### config.mk
export PLATFORM = asap7
export DESIGN_NAME = sdram_req_bridge
export DESIGN_NICKNAME = d
export VERILOG_FILES = /design/src/rtl/sdram_req_bridge.sv
export SDC_FILE = /design/constraint.sdc
export NUM_CORES = 1
export LEC_CHECK = 0
export ABC_CLOCK_PERIOD_IN_PS = 650
export BUFFER_PORTS_ARGS = -buffer_cell BUFx2_ASAP7_75t_R
export CAP_MARGIN = 20
export CORE_ASPECT_RATIO = 0.9
export CORE_MARGIN = 1.5
export CORE_UTILIZATION = 35
export CORNER = TC
export CTS_BUF_LIST = BUFx2_ASAP7_75t_R
export CTS_CLUSTER_DIAMETER = 20
export DETAILED_ROUTE_END_ITERATION = 16
export PLACE_DENSITY = 0.61
export SKIP_LAST_GASP = 1
export SYNTH_ARGS = -nofsm -noshare
export SYNTH_HDL_FRONTEND = slang
export SYNTH_SLANG_ARGS = --single-unit
### constraint.sdc
# times in ps, capacitances in fF
create_clock -name clk -period 650 [get_ports clk]
set_input_delay 97.5 -clock clk [delete_from_list [all_inputs] [get_ports clk]]
set_output_delay 97.5 -clock clk [all_outputs]
set_load 1 [all_outputs]
### src/rtl/sdram_req_bridge.sv
// Bridges memory_control request strobes onto an Avalon-MM master port toward an
// SDRAM controller, returning read data and one-cycle completion pulses.
module sdram_req_bridge #(
  parameter int W       = 16,
  parameter int ADDR_W  = 25,
  parameter int TIMEOUT = 64
) (
  input  logic              clk,
  input  logic              rst,
  input  logic              read,
  input  logic [ADDR_W-1:0] readaddress,
  input  logic              write,
  input  logic [ADDR_W-1:0] writeaddress,
  input  logic [W-1:0]      writedata,
  output logic [W-1:0]      readdata,
  output logic              read_ack,
  output logic              write_ack,
  output logic              busy,
  output logic              err,
  output logic [ADDR_W-1:0] avm_address,
  output logic              avm_read,
  output logic              avm_write,
  output logic [W-1:0]      avm_writedata,
  input  logic              avm_waitrequest,
  input  logic [W-1:0]      avm_readdata,
  input  logic              avm_readdatavalid
);

  localparam int SHIFT = $clog2(W);
  localparam int CNT_W = $clog2(TIMEOUT) + 1;
  localparam logic [CNT_W-1:0] CNT_LAST = CNT_W'(TIMEOUT - 1);

  typedef enum logic [1:0] {IDLE, WR_CMD, RD_CMD, RD_WAIT} state_t;

  state_t            state, state_nx;
  logic              read_q, write_q;
  logic              rd_edge, wr_edge;
  logic              rd_pend, wr_pend;
  logic              rd_go, wr_go, accept, rd_done, rd_tmo;
  logic [ADDR_W-1:0] rd_addr, wr_addr, cmd_addr;
  logic [W-1:0]      wr_data, cmd_data;
  logic [CNT_W-1:0]  cnt;

  assign rd_edge = read & ~read_q;
  assign wr_edge = write & ~write_q;

  // A request edge seen in IDLE is launched directly from the inputs,
  // so the command appears on the very next cycle.
  always_comb begin
    state_nx = state;
    rd_go    = 1'b0;
    wr_go    = 1'b0;
    accept   = 1'b0;
    rd_done  = 1'b0;
    rd_tmo   = 1'b0;
    case (state)
      IDLE: begin
        if (wr_pend | wr_edge) begin
          wr_go    = 1'b1;
          state_nx = WR_CMD;
        end else if (rd_pend | rd_edge) begin
          rd_go    = 1'b1;
          state_nx = RD_CMD;
        end
      end
      WR_CMD: begin
        if (!avm_waitrequest) begin
          accept   = 1'b1;
          state_nx = IDLE;
        end
      end
      RD_CMD: begin
        if (!avm_waitrequest) begin
          accept   = 1'b1;
          state_nx = RD_WAIT;
        end
      end
      RD_WAIT: begin
        if (avm_readdatavalid) begin
          rd_done  = 1'b1;
          state_nx = IDLE;
        end else if (cnt == CNT_LAST) begin
          rd_tmo   = 1'b1;
          state_nx = IDLE;
        end
      end
      default: state_nx = IDLE;
    endcase
  end

  // Control: state, edge detectors, pending flags, completion pulses
  always_ff @(posedge clk) begin
    if (rst) begin
      state     <= IDLE;
      read_q    <= 1'b0;
      write_q   <= 1'b0;
      rd_pend   <= 1'b0;
      wr_pend   <= 1'b0;
      cnt       <= '0;
      read_ack  <= 1'b0;
      write_ack <= 1'b0;
      err       <= 1'b0;
      readdata  <= '0;
    end else begin
      state     <= state_nx;
      read_q    <= read;
      write_q   <= write;
      // A pending flag is consumed when its request is loaded into the
      // command stage; an edge arriving later re-arms it.
      rd_pend   <= (rd_pend | rd_edge) & ~rd_go;
      wr_pend   <= (wr_pend | wr_edge) & ~wr_go;
      write_ack <= (state == WR_CMD) & accept;
      read_ack  <= rd_done;
      err       <= rd_tmo;
      if (rd_done)
        readdata <= avm_readdata;
      if ((state == RD_CMD) && accept)
        cnt <= '0;
      else if (state == RD_WAIT)
        cnt <= cnt + 1'b1;
    end
  end

  // Data: request latches and the command snapshot held stable under stall
  always_ff @(posedge clk) begin
    if (rd_edge)
      rd_addr <= readaddress;
    if (wr_edge) begin
      wr_addr <= writeaddress;
      wr_data <= writedata;
    end
    if (wr_go) begin
      cmd_addr <= (wr_edge ? writeaddress : wr_addr) >> SHIFT;
      cmd_data <= wr_edge ? writedata : wr_data;
    end else if (rd_go) begin
      cmd_addr <= (rd_edge ? readaddress : rd_addr) >> SHIFT;
      cmd_data <= '0;
    end
  end

  assign avm_write     = (state == WR_CMD);
  assign avm_read      = (state == RD_CMD);
  assign avm_address   = (avm_write | avm_read) ? cmd_addr : '0;
  assign avm_writedata = avm_write ? cmd_data : '0;
  assign busy          = rd_pend | wr_pend | (state != IDLE);

endmodule

==> results of run 1 <==
==> state kept, by name, summed over array words and instances (netlist names), 2 cells and up <==
| name | flops |
|---|---|
| cnt | 7 |
| state | 2 |
| rd_addr | 21 |
| readdata | 16 |
| cmd_addr | 21 |
| wr_addr | 21 |
| cmd_data | 16 |
| wr_data | 16 |
==> layer usage <==
layer	track usage	wire length, um	up-vias
M7	0	0	-
M6	0	0	0
M5	0.0274	100	0
M4	0.0322	152	98
M3	0.111	682	271
M2	0.142	671	2649
M1	-	-	2017
==> through the flow <==
step / worst slack (ps) / area (um2) / power [mW] / hold slack, ps
finish: 178 / 88.1 / 0.804 / 29.5
global route: 155 / 88.1 / 0.837 / 19.2
CTS: 177 / 88.1 / 0.811 / 25.0
detailed placement: 250 / 84.9 / 0.682 / 62.2
global placement: 252 / 84.9 / 0.679 / 62.4
floorplan: 331 / 74.6 / 0.619 / 61.3
==> cells by family after synthesis <==
kind of cell	synth area share
and+or+nand+nor	0.224
adders and majority gates	0.00176
xor gates and xnor gates	0.00431
buffers and inverters	0.0605
other	0.000588
DFF	0.498
AOI/OAI and AO/OA	0.211
==> placed cells by master, fill, tap and decap left out, drive strengths merged <==
| master | synthesis | layout |
|---|---|---|
| AND2 | 6 | 6 |
| AND3 | 7 | 7 |
| AND4 | 1 | 1 |
| AND5 | 1 | 1 |
| AO21 | 22 | 22 |
| AO221 | 20 | 20 |
| AOI21 | 3 | 3 |
| BUF | 40 | 159 |
| CKINVDC | 0 | 3 |
| DFFHQN | 127 | 127 |
| INV | 33 | 45 |
| MAJ | 1 | 1 |
| NAND2 | 88 | 88 |
| NOR2 | 76 | 76 |
| OA21 | 80 | 80 |
| OA211 | 18 | 18 |
| OA33 | 1 | 1 |
| OAI21 | 1 | 1 |
| OR2 | 4 | 4 |
| OR3 | 4 | 4 |
| OR4 | 1 | 1 |
| TIELO | 1 | 4 |
| XOR2 | 2 | 2 |
==> power by group through the flow <==
stage | combinational, mW | clock (mW) | sequential [mW]
detailed placement | 0.309 | 0 | 0.373
finish | 0.307 | 0.135 | 0.362
CTS | 0.311 | 0.139 | 0.362
global route | 0.326 | 0.146 | 0.365
global placement | 0.307 | 0 | 0.372
floorplan | 0.254 | 0 | 0.365
==> final timing paths <==
| path | slack [ps] | end | start | cells after the start |
|---|---|---|---|---|
| min | 29 | state[1]$_SDFFE_PP0P_ | rst | 2 |
| max | 178 | avm_address[11] | state[0]$_SDFFE_PP0P_ | 5 |
| min reg2reg | 61 | rd_addr[22]$_DFF_P_ | rd_addr[22]$_DFF_P_ | 2 |
| max reg2reg | 290 | cmd_data[13]$_SDFFCE_PN0P_ | state[0]$_SDFFE_PP0P_ | 5 |
==> final cells by class <==
| class | count | area, um2 |
|---|---|---|
| Tie cell | 4 | 0.175 |
| Clock inverter | 15 | 1.98 |
| Inverter | 33 | 1.44 |
| Sequential cell | 127 | 37.0 |
| Clock buffer | 17 | 1.24 |
| Tap cell | 100 | 2.92 |
| Timing Repair Buffer | 142 | 10.5 |
| Multi-Input combinational cell | 336 | 32.8 |
| Fill cell | 999 | 119 |
==> critical path: stages, from the launching register on <==
cell and delay (ps):
DFFHQNx1 94, INVx1 33, NAND2x1 21, AND2x2 76, NOR2x1 32, BUFx2 29
==> results.sh, run 1 <==
export IMPL_grt_pass1_wl_mm=2.50
export IMPL_grt_pass1_vias=4791
export IMPL_synthArstFlopShare=0
export IMPL_clockBufferDepth=2
export IMPL_place_inst=742
export IMPL_power_density_nw_per_um2=9130
export IMPL_cts_resized=0
export IMPL_startpoint_type="flop"
export IMPL_drive_gt1_frac=0.427
export IMPL_max_freq_mhz=2120
export IMPL_drv_cap=0
export IMPL_synthTopCellsByArea="DFFHQNx1, OA21x2, NAND2x1"
export IMPL_numCtsBuffers=17
export IMPL_p_int_uw=509
export IMPL_yosysWarnings=1
export IMPL_period_share=0.726
export IMPL_place_hpwl_mm=1.17
export IMPL_drc=0
export IMPL_hold_viol=0
export IMPL_n_antenna_cell=0
export IMPL_cp_arrival_ps=374
export IMPL_avgRoutedWirePerCell_um=2.07
export IMPL_gp_congestion=0.531
export IMPL_p_comb_frac=0.382
export IMPL_portBuffers=138
export IMPL_ctsHoldBuffers=0
export IMPL_dieArea_um2=309
export IMPL_p_clk_frac=0.168
export IMPL_overflow=0
export IMPL_synth_avg_cell_area_um2=0.139
export IMPL_sequentialPowerShare=0.450
export IMPL_num_rows=50
export IMPL_max_vdd_ir_drop_uv=3170
export IMPL_drv_slew=0
export IMPL_status="finished clean"
export IMPL_drt_wl_total_mm=1.61
export IMPL_drt_iter0_markers=122
export IMPL_fin_nets=749
export IMPL_final_cell_count_no_fill=774
export IMPL_core_area_um2=207
export IMPL_cts_root_buf="BUFx2"
export IMPL_postCtsSetupRepairBufs=0
export IMPL_setup_viol=0
export IMPL_critPathRequiredTime_ps=553
export IMPL_cp_end_kind="primary output"
export IMPL_utilization=0.426
export IMPL_ys_seq_area_frac=0.498
export IMPL_grt_max_degree=77
export IMPL_power_switching_uw=295
export IMPL_yosys_top_cells_count="DFFHQNx1, NAND2x1, OA21x2, NOR2x1, BUFx2"
export IMPL_synth_cell_type_count=26
export IMPL_switching_share=0.367
export IMPL_vias=5035
export IMPL_viasPerCell=6.51
export IMPL_setup_tns_ps=0
export IMPL_p_leak_nw=72.3
export IMPL_grt_usage=0.0633
export IMPL_synth_seq_cells=127
export IMPL_cp_max_fo=21
export IMPL_min_path_type="input port to flop"
export IMPL_insertion_delay_ps=83
export IMPL_tightest_slew_ps=185
export IMPL_finalClockSkew_ps=6.67
export IMPL_min_period_ps=472
export IMPL_die_y_um=16.8
export IMPL_netlist_area_leader_share=0.498
export IMPL_clock_sinks=127
export IMPL_io_pins=151
export IMPL_die_x_um=18.4
export IMPL_drtAntennaViolNets=0
export IMPL_yosysMostFrequentCell="DFFHQNx1"
export IMPL_initial_utilization=0.360
export IMPL_clk_pin_slew_worst_paths_ps=36
export IMPL_synth_cell_area_um2=74.4
export IMPL_relSlewSlack=0.423
export IMPL_rsz0062_at_grt="false"
export IMPL_cts_htree_levels=4
export IMPL_cts_tree="done"
export IMPL_dr_pass1_iters=4
export IMPL_syn2layout_area_growth_pct=18.4
export IMPL_syn_inst=537
export IMPL_synth_ff_type="DFFHQNx1"
export IMPL_crit_type="flop to primary output"
export IMPL_yosysTopAreaCell="DFFHQNx1"
(Power assumes the default switching activity.)
==> inputs of run 2 (changes only) <==
--- a/config.mk
+++ b/config.mk
@@ -5,7 +5,7 @@
 export SDC_FILE = /design/constraint.sdc
 export NUM_CORES = 1
 export LEC_CHECK = 0
-export ABC_CLOCK_PERIOD_IN_PS = 650
+export ABC_CLOCK_PERIOD_IN_PS = 460
 export BUFFER_PORTS_ARGS = -buffer_cell BUFx2_ASAP7_75t_R
 export CAP_MARGIN = 20
 export CORE_ASPECT_RATIO = 0.9
==> constraint.sdc (replaced) <==
# times in ps, capacitances in fF
create_clock -name clk -period 460 [get_ports clk]
set_input_delay 69 -clock clk [delete_from_list [all_inputs] [get_ports clk]]
set_output_delay 69 -clock clk [all_outputs]
set_load 1 [all_outputs]
==> results.sh, run 2 (synthesis results as in run 1) <==
export IMPL_drtAntennaViolNets=0
export IMPL_hold_viol=0
export IMPL_portBuffers=138
export IMPL_grt_pass1_wl_mm=2.53
export IMPL_timing_rr_end="cmd_data[0]$_SDFFCE_PN0P_"
export IMPL_min_period_ps=432
export IMPL_syn2layout_area_growth_pct=23.8
export IMPL_reg2reg_depth=6
export IMPL_fin_nets=812
export IMPL_rsz0062_at_grt="false"
export IMPL_power_density_nw_per_um2=12400
export IMPL_reg2reg_setup_slack_ps=154
export IMPL_use_m4=0.0297
export IMPL_period_share=0.938
export IMPL_dieArea_um2=309
export IMPL_drive_gt1_frac=0.476
export IMPL_max_stage_delay_ps=95
export IMPL_overflow=0
export IMPL_whs_ps=11.2
export IMPL_grt_m3_usage=0.115
export IMPL_busiest_layer="M2"
export IMPL_cts_tree="done"
export IMPL_finalClockSkew_ps=7.13
export IMPL_setup_viol=0
export IMPL_io_pins=151
export IMPL_drv_slew=0
export IMPL_avgRoutedWirePerCell_um=1.98
export IMPL_wl_m3_um=747
export IMPL_cts_resized=0
export IMPL_vias=5276
export IMPL_wl_m2_um=693
export IMPL_r2r_start="state[0]$_SDFFE_PP0P_"
export IMPL_fillers=996
export IMPL_drt_wl_total_mm=1.66
export IMPL_setup_tns_ps=0
export IMPL_hold_path_depth=2
export IMPL_cts_htree_levels=4
export IMPL_use_m2=0.144
export IMPL_crit_slowest_cell="DFFHQNx1"
export IMPL_die_x_um=18.4
export IMPL_layout_cells_most_common_list="BUFx2, DFFHQNx1, NAND2x1"
export IMPL_clockBufferDepth=2
export IMPL_die_y_um=16.8
export IMPL_status="finished clean"
export IMPL_insertion_delay_ps=82
export IMPL_drt_iter0_markers=120
export IMPL_critPathRequiredTime_ps=391
export IMPL_numCtsBuffers=17
export IMPL_relSlewSlack=0.527
export IMPL_place_hpwl_mm=1.20
export IMPL_n_antenna_cell=0
export IMPL_min_path_type="input port to flop"
export IMPL_clk_pin_slew_worst_paths_ps=38
export IMPL_clock_sinks=127
export IMPL_reg_top3="cmd_addr x21, rd_addr x21, wr_addr x21"
export IMPL_cp_max_fo=21
export IMPL_worstHoldEndpoint="rd_addr[24]$_DFF_P_"
export IMPL_max_freq_mhz=2320
export IMPL_dr_pass1_iters=4
export IMPL_cp_arrival_ps=363
export IMPL_grt_max_degree=45
export IMPL_initial_utilization=0.360
export IMPL_num_rows=50
export IMPL_cp_top_family="simple AND/OR/NAND/NOR gates"
export IMPL_cts_root_buf="BUFx2"
export IMPL_wl_m4_um=131
export IMPL_drv_cap=0
export IMPL_final_common_cell="BUFx2"
export IMPL_grt_pass1_vias=4874
export IMPL_viasPerCell=6.30
export IMPL_drc=0
export IMPL_core_area_um2=207
export IMPL_p_leak_nw=76.4
export IMPL_max_vdd_ir_drop_uv=3890
export IMPL_tightest_slew_ps=151
export IMPL_gp_congestion=0.528
export IMPL_crit_type="flop to primary output"
export IMPL_min_delay_start="readaddress[24]"
export IMPL_crit_chain="INVx1 > NAND2x1 > AND2x2 > NOR2x1 > BUFx2"
export IMPL_cp_end_kind="primary output"
export IMPL_path_buf_inv=2
export IMPL_startpoint_type="flop"
export IMPL_grt_usage=0.0641
==> run 2: changes by cell type in the layout (fill, tap and decap cells not counted), moves of 2 or more <==
cell   change
INVx5      -2
BUFx3      +4
BUFx2     +60
INVx4      +3
INVx2      +2
==> run 2: worst max-delay path by stage <==
stage | from | end | slack [ps] | cells after the start
floorplan | state[0]$_SDFFE_PP0P_ | avm_address[0] | 169 | 6
global placement | state[0]$_SDFFE_PP0P_ | avm_address[1] | 126 | 5
detailed placement | state[0]$_SDFFE_PP0P_ | avm_address[0] | 124 | 5
CTS | state[0]$_SDFFE_PP0P_ | avm_address[0] | 24 | 5
global route | state[0]$_SDFFE_PP0P_ | avm_address[0] | 6 | 5
finish | state[0]$_SDFFE_PP0P_ | avm_address[19] | 28 | 5
==> run 2: layer usage <==
metal  part of all wire  vias to the layer above
M1                    -                     2143
M2                 0.42                     2763
M3                 0.45                      273
M4                0.079                       95
M5                0.052                        2
M6                    0                        0
M7                    0                        -
==> run 2: what timing repair did <==
| item | CTS | global route |
|---|---|---|
| endpoints found under the setup margin | 0 | 0 |
| setup buffers | 0 | 0 |
| hold buffers | 14 | 46 |
| hold endpoints to repair | 15 | 46 |
==> run 2: through the flow <==
step / total power [mW] / std cells / worst slack [ps] / cell area [um2] / utilization
after detailed placement: 0.966 / 745 / 124 / 85.1 / 0.411
after CTS: 1.14 / 791 / 24.2 / 88.8 / 0.429
after global placement: 0.960 / 745 / 126 / 85.1 / 0.411
after floorplan: 0.874 / 540 / 169 / 74.6 / -
final: 1.14 / 837 / 28.4 / 92.1 / 0.445
after global routing: 1.18 / 837 / 5.57 / 92.1 / 0.445
==> run 2: layout make-up <==
type | count | area (um2) | area share
inverter | 33 | 1.44 | 0.0157
tap | 100 | 2.92 | 0.0317
tie | 4 | 0.175 | 0.00190
clock inverter | 15 | 1.41 | 0.0154
sequential | 127 | 37.0 | 0.402
timing repair buffer | 205 | 15.0 | 0.163
clock buffer | 17 | 1.24 | 0.0135
multi-input combinational | 336 | 32.8 | 0.357
==> run 2: power by group <==
group / total, mW / switching (mW) / internal [mW]
Sequential: 0.514 / 0.0618 / 0.452
Clock: 0.183 / 0.132 / 0.0510
Combinational: 0.443 / 0.222 / 0.221
==> inputs of run 3 (changes only) <==
--- a/config.mk
+++ b/config.mk
@@ -5,7 +5,7 @@
 export SDC_FILE = /design/constraint.sdc
 export NUM_CORES = 1
 export LEC_CHECK = 0
-export ABC_CLOCK_PERIOD_IN_PS = 460
+export ABC_CLOCK_PERIOD_IN_PS = 410
 export BUFFER_PORTS_ARGS = -buffer_cell BUFx2_ASAP7_75t_R
 export CAP_MARGIN = 20
 export CORE_ASPECT_RATIO = 0.9
==> constraint.sdc (replaced) <==
# times in ps, capacitances in fF
create_clock -name clk -period 410 [get_ports clk]
set_input_delay 61.5 -clock clk [delete_from_list [all_inputs] [get_ports clk]]
set_output_delay 61.5 -clock clk [all_outputs]
set_load 1 [all_outputs]
==> results.sh, run 3 (synthesis results as in run 1) <==
export IMPL_status="finished clean"
export IMPL_grt_pass1_vias=5182
export IMPL_startpoint_type="flop"
export IMPL_final_common_cell="BUFx2"
export IMPL_insertion_delay_ps=82
export IMPL_setup_tns_ps=0
export IMPL_power_density_nw_per_um2=13800
export IMPL_io_pins=151
export IMPL_place_hpwl_mm=1.19
export IMPL_drive_gt1_frac=0.493
export IMPL_min_period_ps=379
export IMPL_min_path_type="input port to flop"
export IMPL_clockBufferDepth=2
export IMPL_dieArea_um2=309
export IMPL_drc=0
export IMPL_rsz0062_at_grt="false"
export IMPL_drt_iter0_markers=84
export IMPL_cts_tree="done"
export IMPL_final_cell_count_no_fill=857
export IMPL_crit_type="flop to primary output"
export IMPL_fillers=1012
export IMPL_hold_path_depth=3
export IMPL_cp_arrival_ps=317
export IMPL_finalClockSkew_ps=6.47
export IMPL_die_x_um=18.4
export IMPL_drtAntennaViolNets=0
export IMPL_r2r_start="state[0]$_SDFFE_PP0P_"
export IMPL_gp_congestion=0.532
export IMPL_wl_m4_um=140
export IMPL_drv_slew=0
export IMPL_relSlewSlack=0.534
export IMPL_n_antenna_cell=0
export IMPL_min_delay_start="writeaddress[15]"
export IMPL_grt_usage=0.0655
export IMPL_utilization=0.452
export IMPL_place_inst=746
export IMPL_layout_cells_most_common_list="BUFx2, DFFHQNx1, NAND2x1"
export IMPL_cp_end_kind="primary output"
export IMPL_tightest_slew_ps=149
export IMPL_wl_m2_um=680
export IMPL_dr_pass1_iters=3
export IMPL_viasPerCell=6.26
export IMPL_setup_viol=0
export IMPL_startpoint="state[0]$_SDFFE_PP0P_"
export IMPL_hold_viol=0
export IMPL_period_share=0.924
export IMPL_wl_m3_um=761
export IMPL_initial_utilization=0.360
export IMPL_fin_nets=832
export IMPL_core_area_um2=207
export IMPL_reg_top3="cmd_addr x21, rd_addr x21, wr_addr x21"
export IMPL_critPathRequiredTime_ps=349
export IMPL_overflow=0
export IMPL_num_rows=50
export IMPL_syn2layout_area_growth_pct=25.8
export IMPL_cts_root_buf="BUFx2"
export IMPL_max_freq_mhz=2640
export IMPL_cts_htree_levels=4
export IMPL_avgRoutedWirePerCell_um=1.95
export IMPL_reg2reg_depth=5
export IMPL_vias=5369
export IMPL_drv_cap=0
export IMPL_max_vdd_ir_drop_uv=4880
export IMPL_die_y_um=16.8
export IMPL_p_leak_nw=78.3
export IMPL_grt_pass1_wl_mm=2.61
export IMPL_clk_pin_slew_worst_paths_ps=40
export IMPL_portBuffers=138
export IMPL_numCtsBuffers=17
export IMPL_grt_max_degree=45
export IMPL_cp_max_fo=21
export IMPL_clock_sinks=127
export IMPL_drt_wl_total_mm=1.67
## run 3: final cells by class
type	instances	area [um2]	share of cell area
Timing Repair Buffer	225	16.6	0.178
Multi-Input combinational cell	336	32.9	0.352
Sequential cell	127	37.1	0.396
Clock buffer	18	1.31	0.0140
Tie cell	4	0.175	0.00187
Clock inverter	14	1.15	0.0123
Tap cell	100	2.92	0.0312
Inverter	33	1.44	0.0154
## run 3: power by group
group / total (mW) / switching [mW] / internal (mW)
sequential: 0.578 / 0.0700 / 0.508
clock: 0.206 / 0.147 / 0.0591
combinational: 0.505 / 0.250 / 0.255
total: 1.29 / 0.468 / 0.822
## run 3: critical path, cell delays in order (launching register included)
cell      delay (ps)
DFFHQNx2          85
INVx1             27
NAND2x1           22
AND2x4            46
NOR2x1            21
BUFx2             24
## run 3: layer usage
metal,vias to the layer above,GRT usage,share of wire
M1,2183,-,-
M2,2787,0.149,0.41
M3,304,0.121,0.46
M4,93,0.0260,0.084
M5,2,0.0251,0.053
M6,0,0,0
M7,-,0,0
## run 3: path summary, 6_finish.rpt
kind | endpoint | slack (ps)
hold / removal | wr_addr[15]$_DFF_P_ | 13
setup reg to reg | cmd_addr[15]$_DFFE_PP_ | 116
hold reg to reg | rd_addr[17]$_DFF_P_ | 61
setup / recovery | avm_address[20] | 31
## run 3: stage by stage
step / worst slack (ps) / cell area [um2] / hold WS, ps / power, mW
CTS: 13.2 / 92.3 / 0.354 / 1.30
global route: 12.9 / 93.6 / 1.89 / 1.34
global placement: 84.5 / 85.3 / 62.4 / 1.08
detailed placement: 79.3 / 85.3 / 62.4 / 1.09
floorplan: 127 / 74.6 / 56.2 / 0.981
finish: 31.2 / 93.6 / 12.7 / 1.29
## run 3: repair_timing
action | in CTS | in global routing
setup endpoints to repair | 21 | 29
hold endpoints to repair | 63 | 17
resized for setup | 1 | 2
setup buffers | 0 | 0
hold buffers | 62 | 17
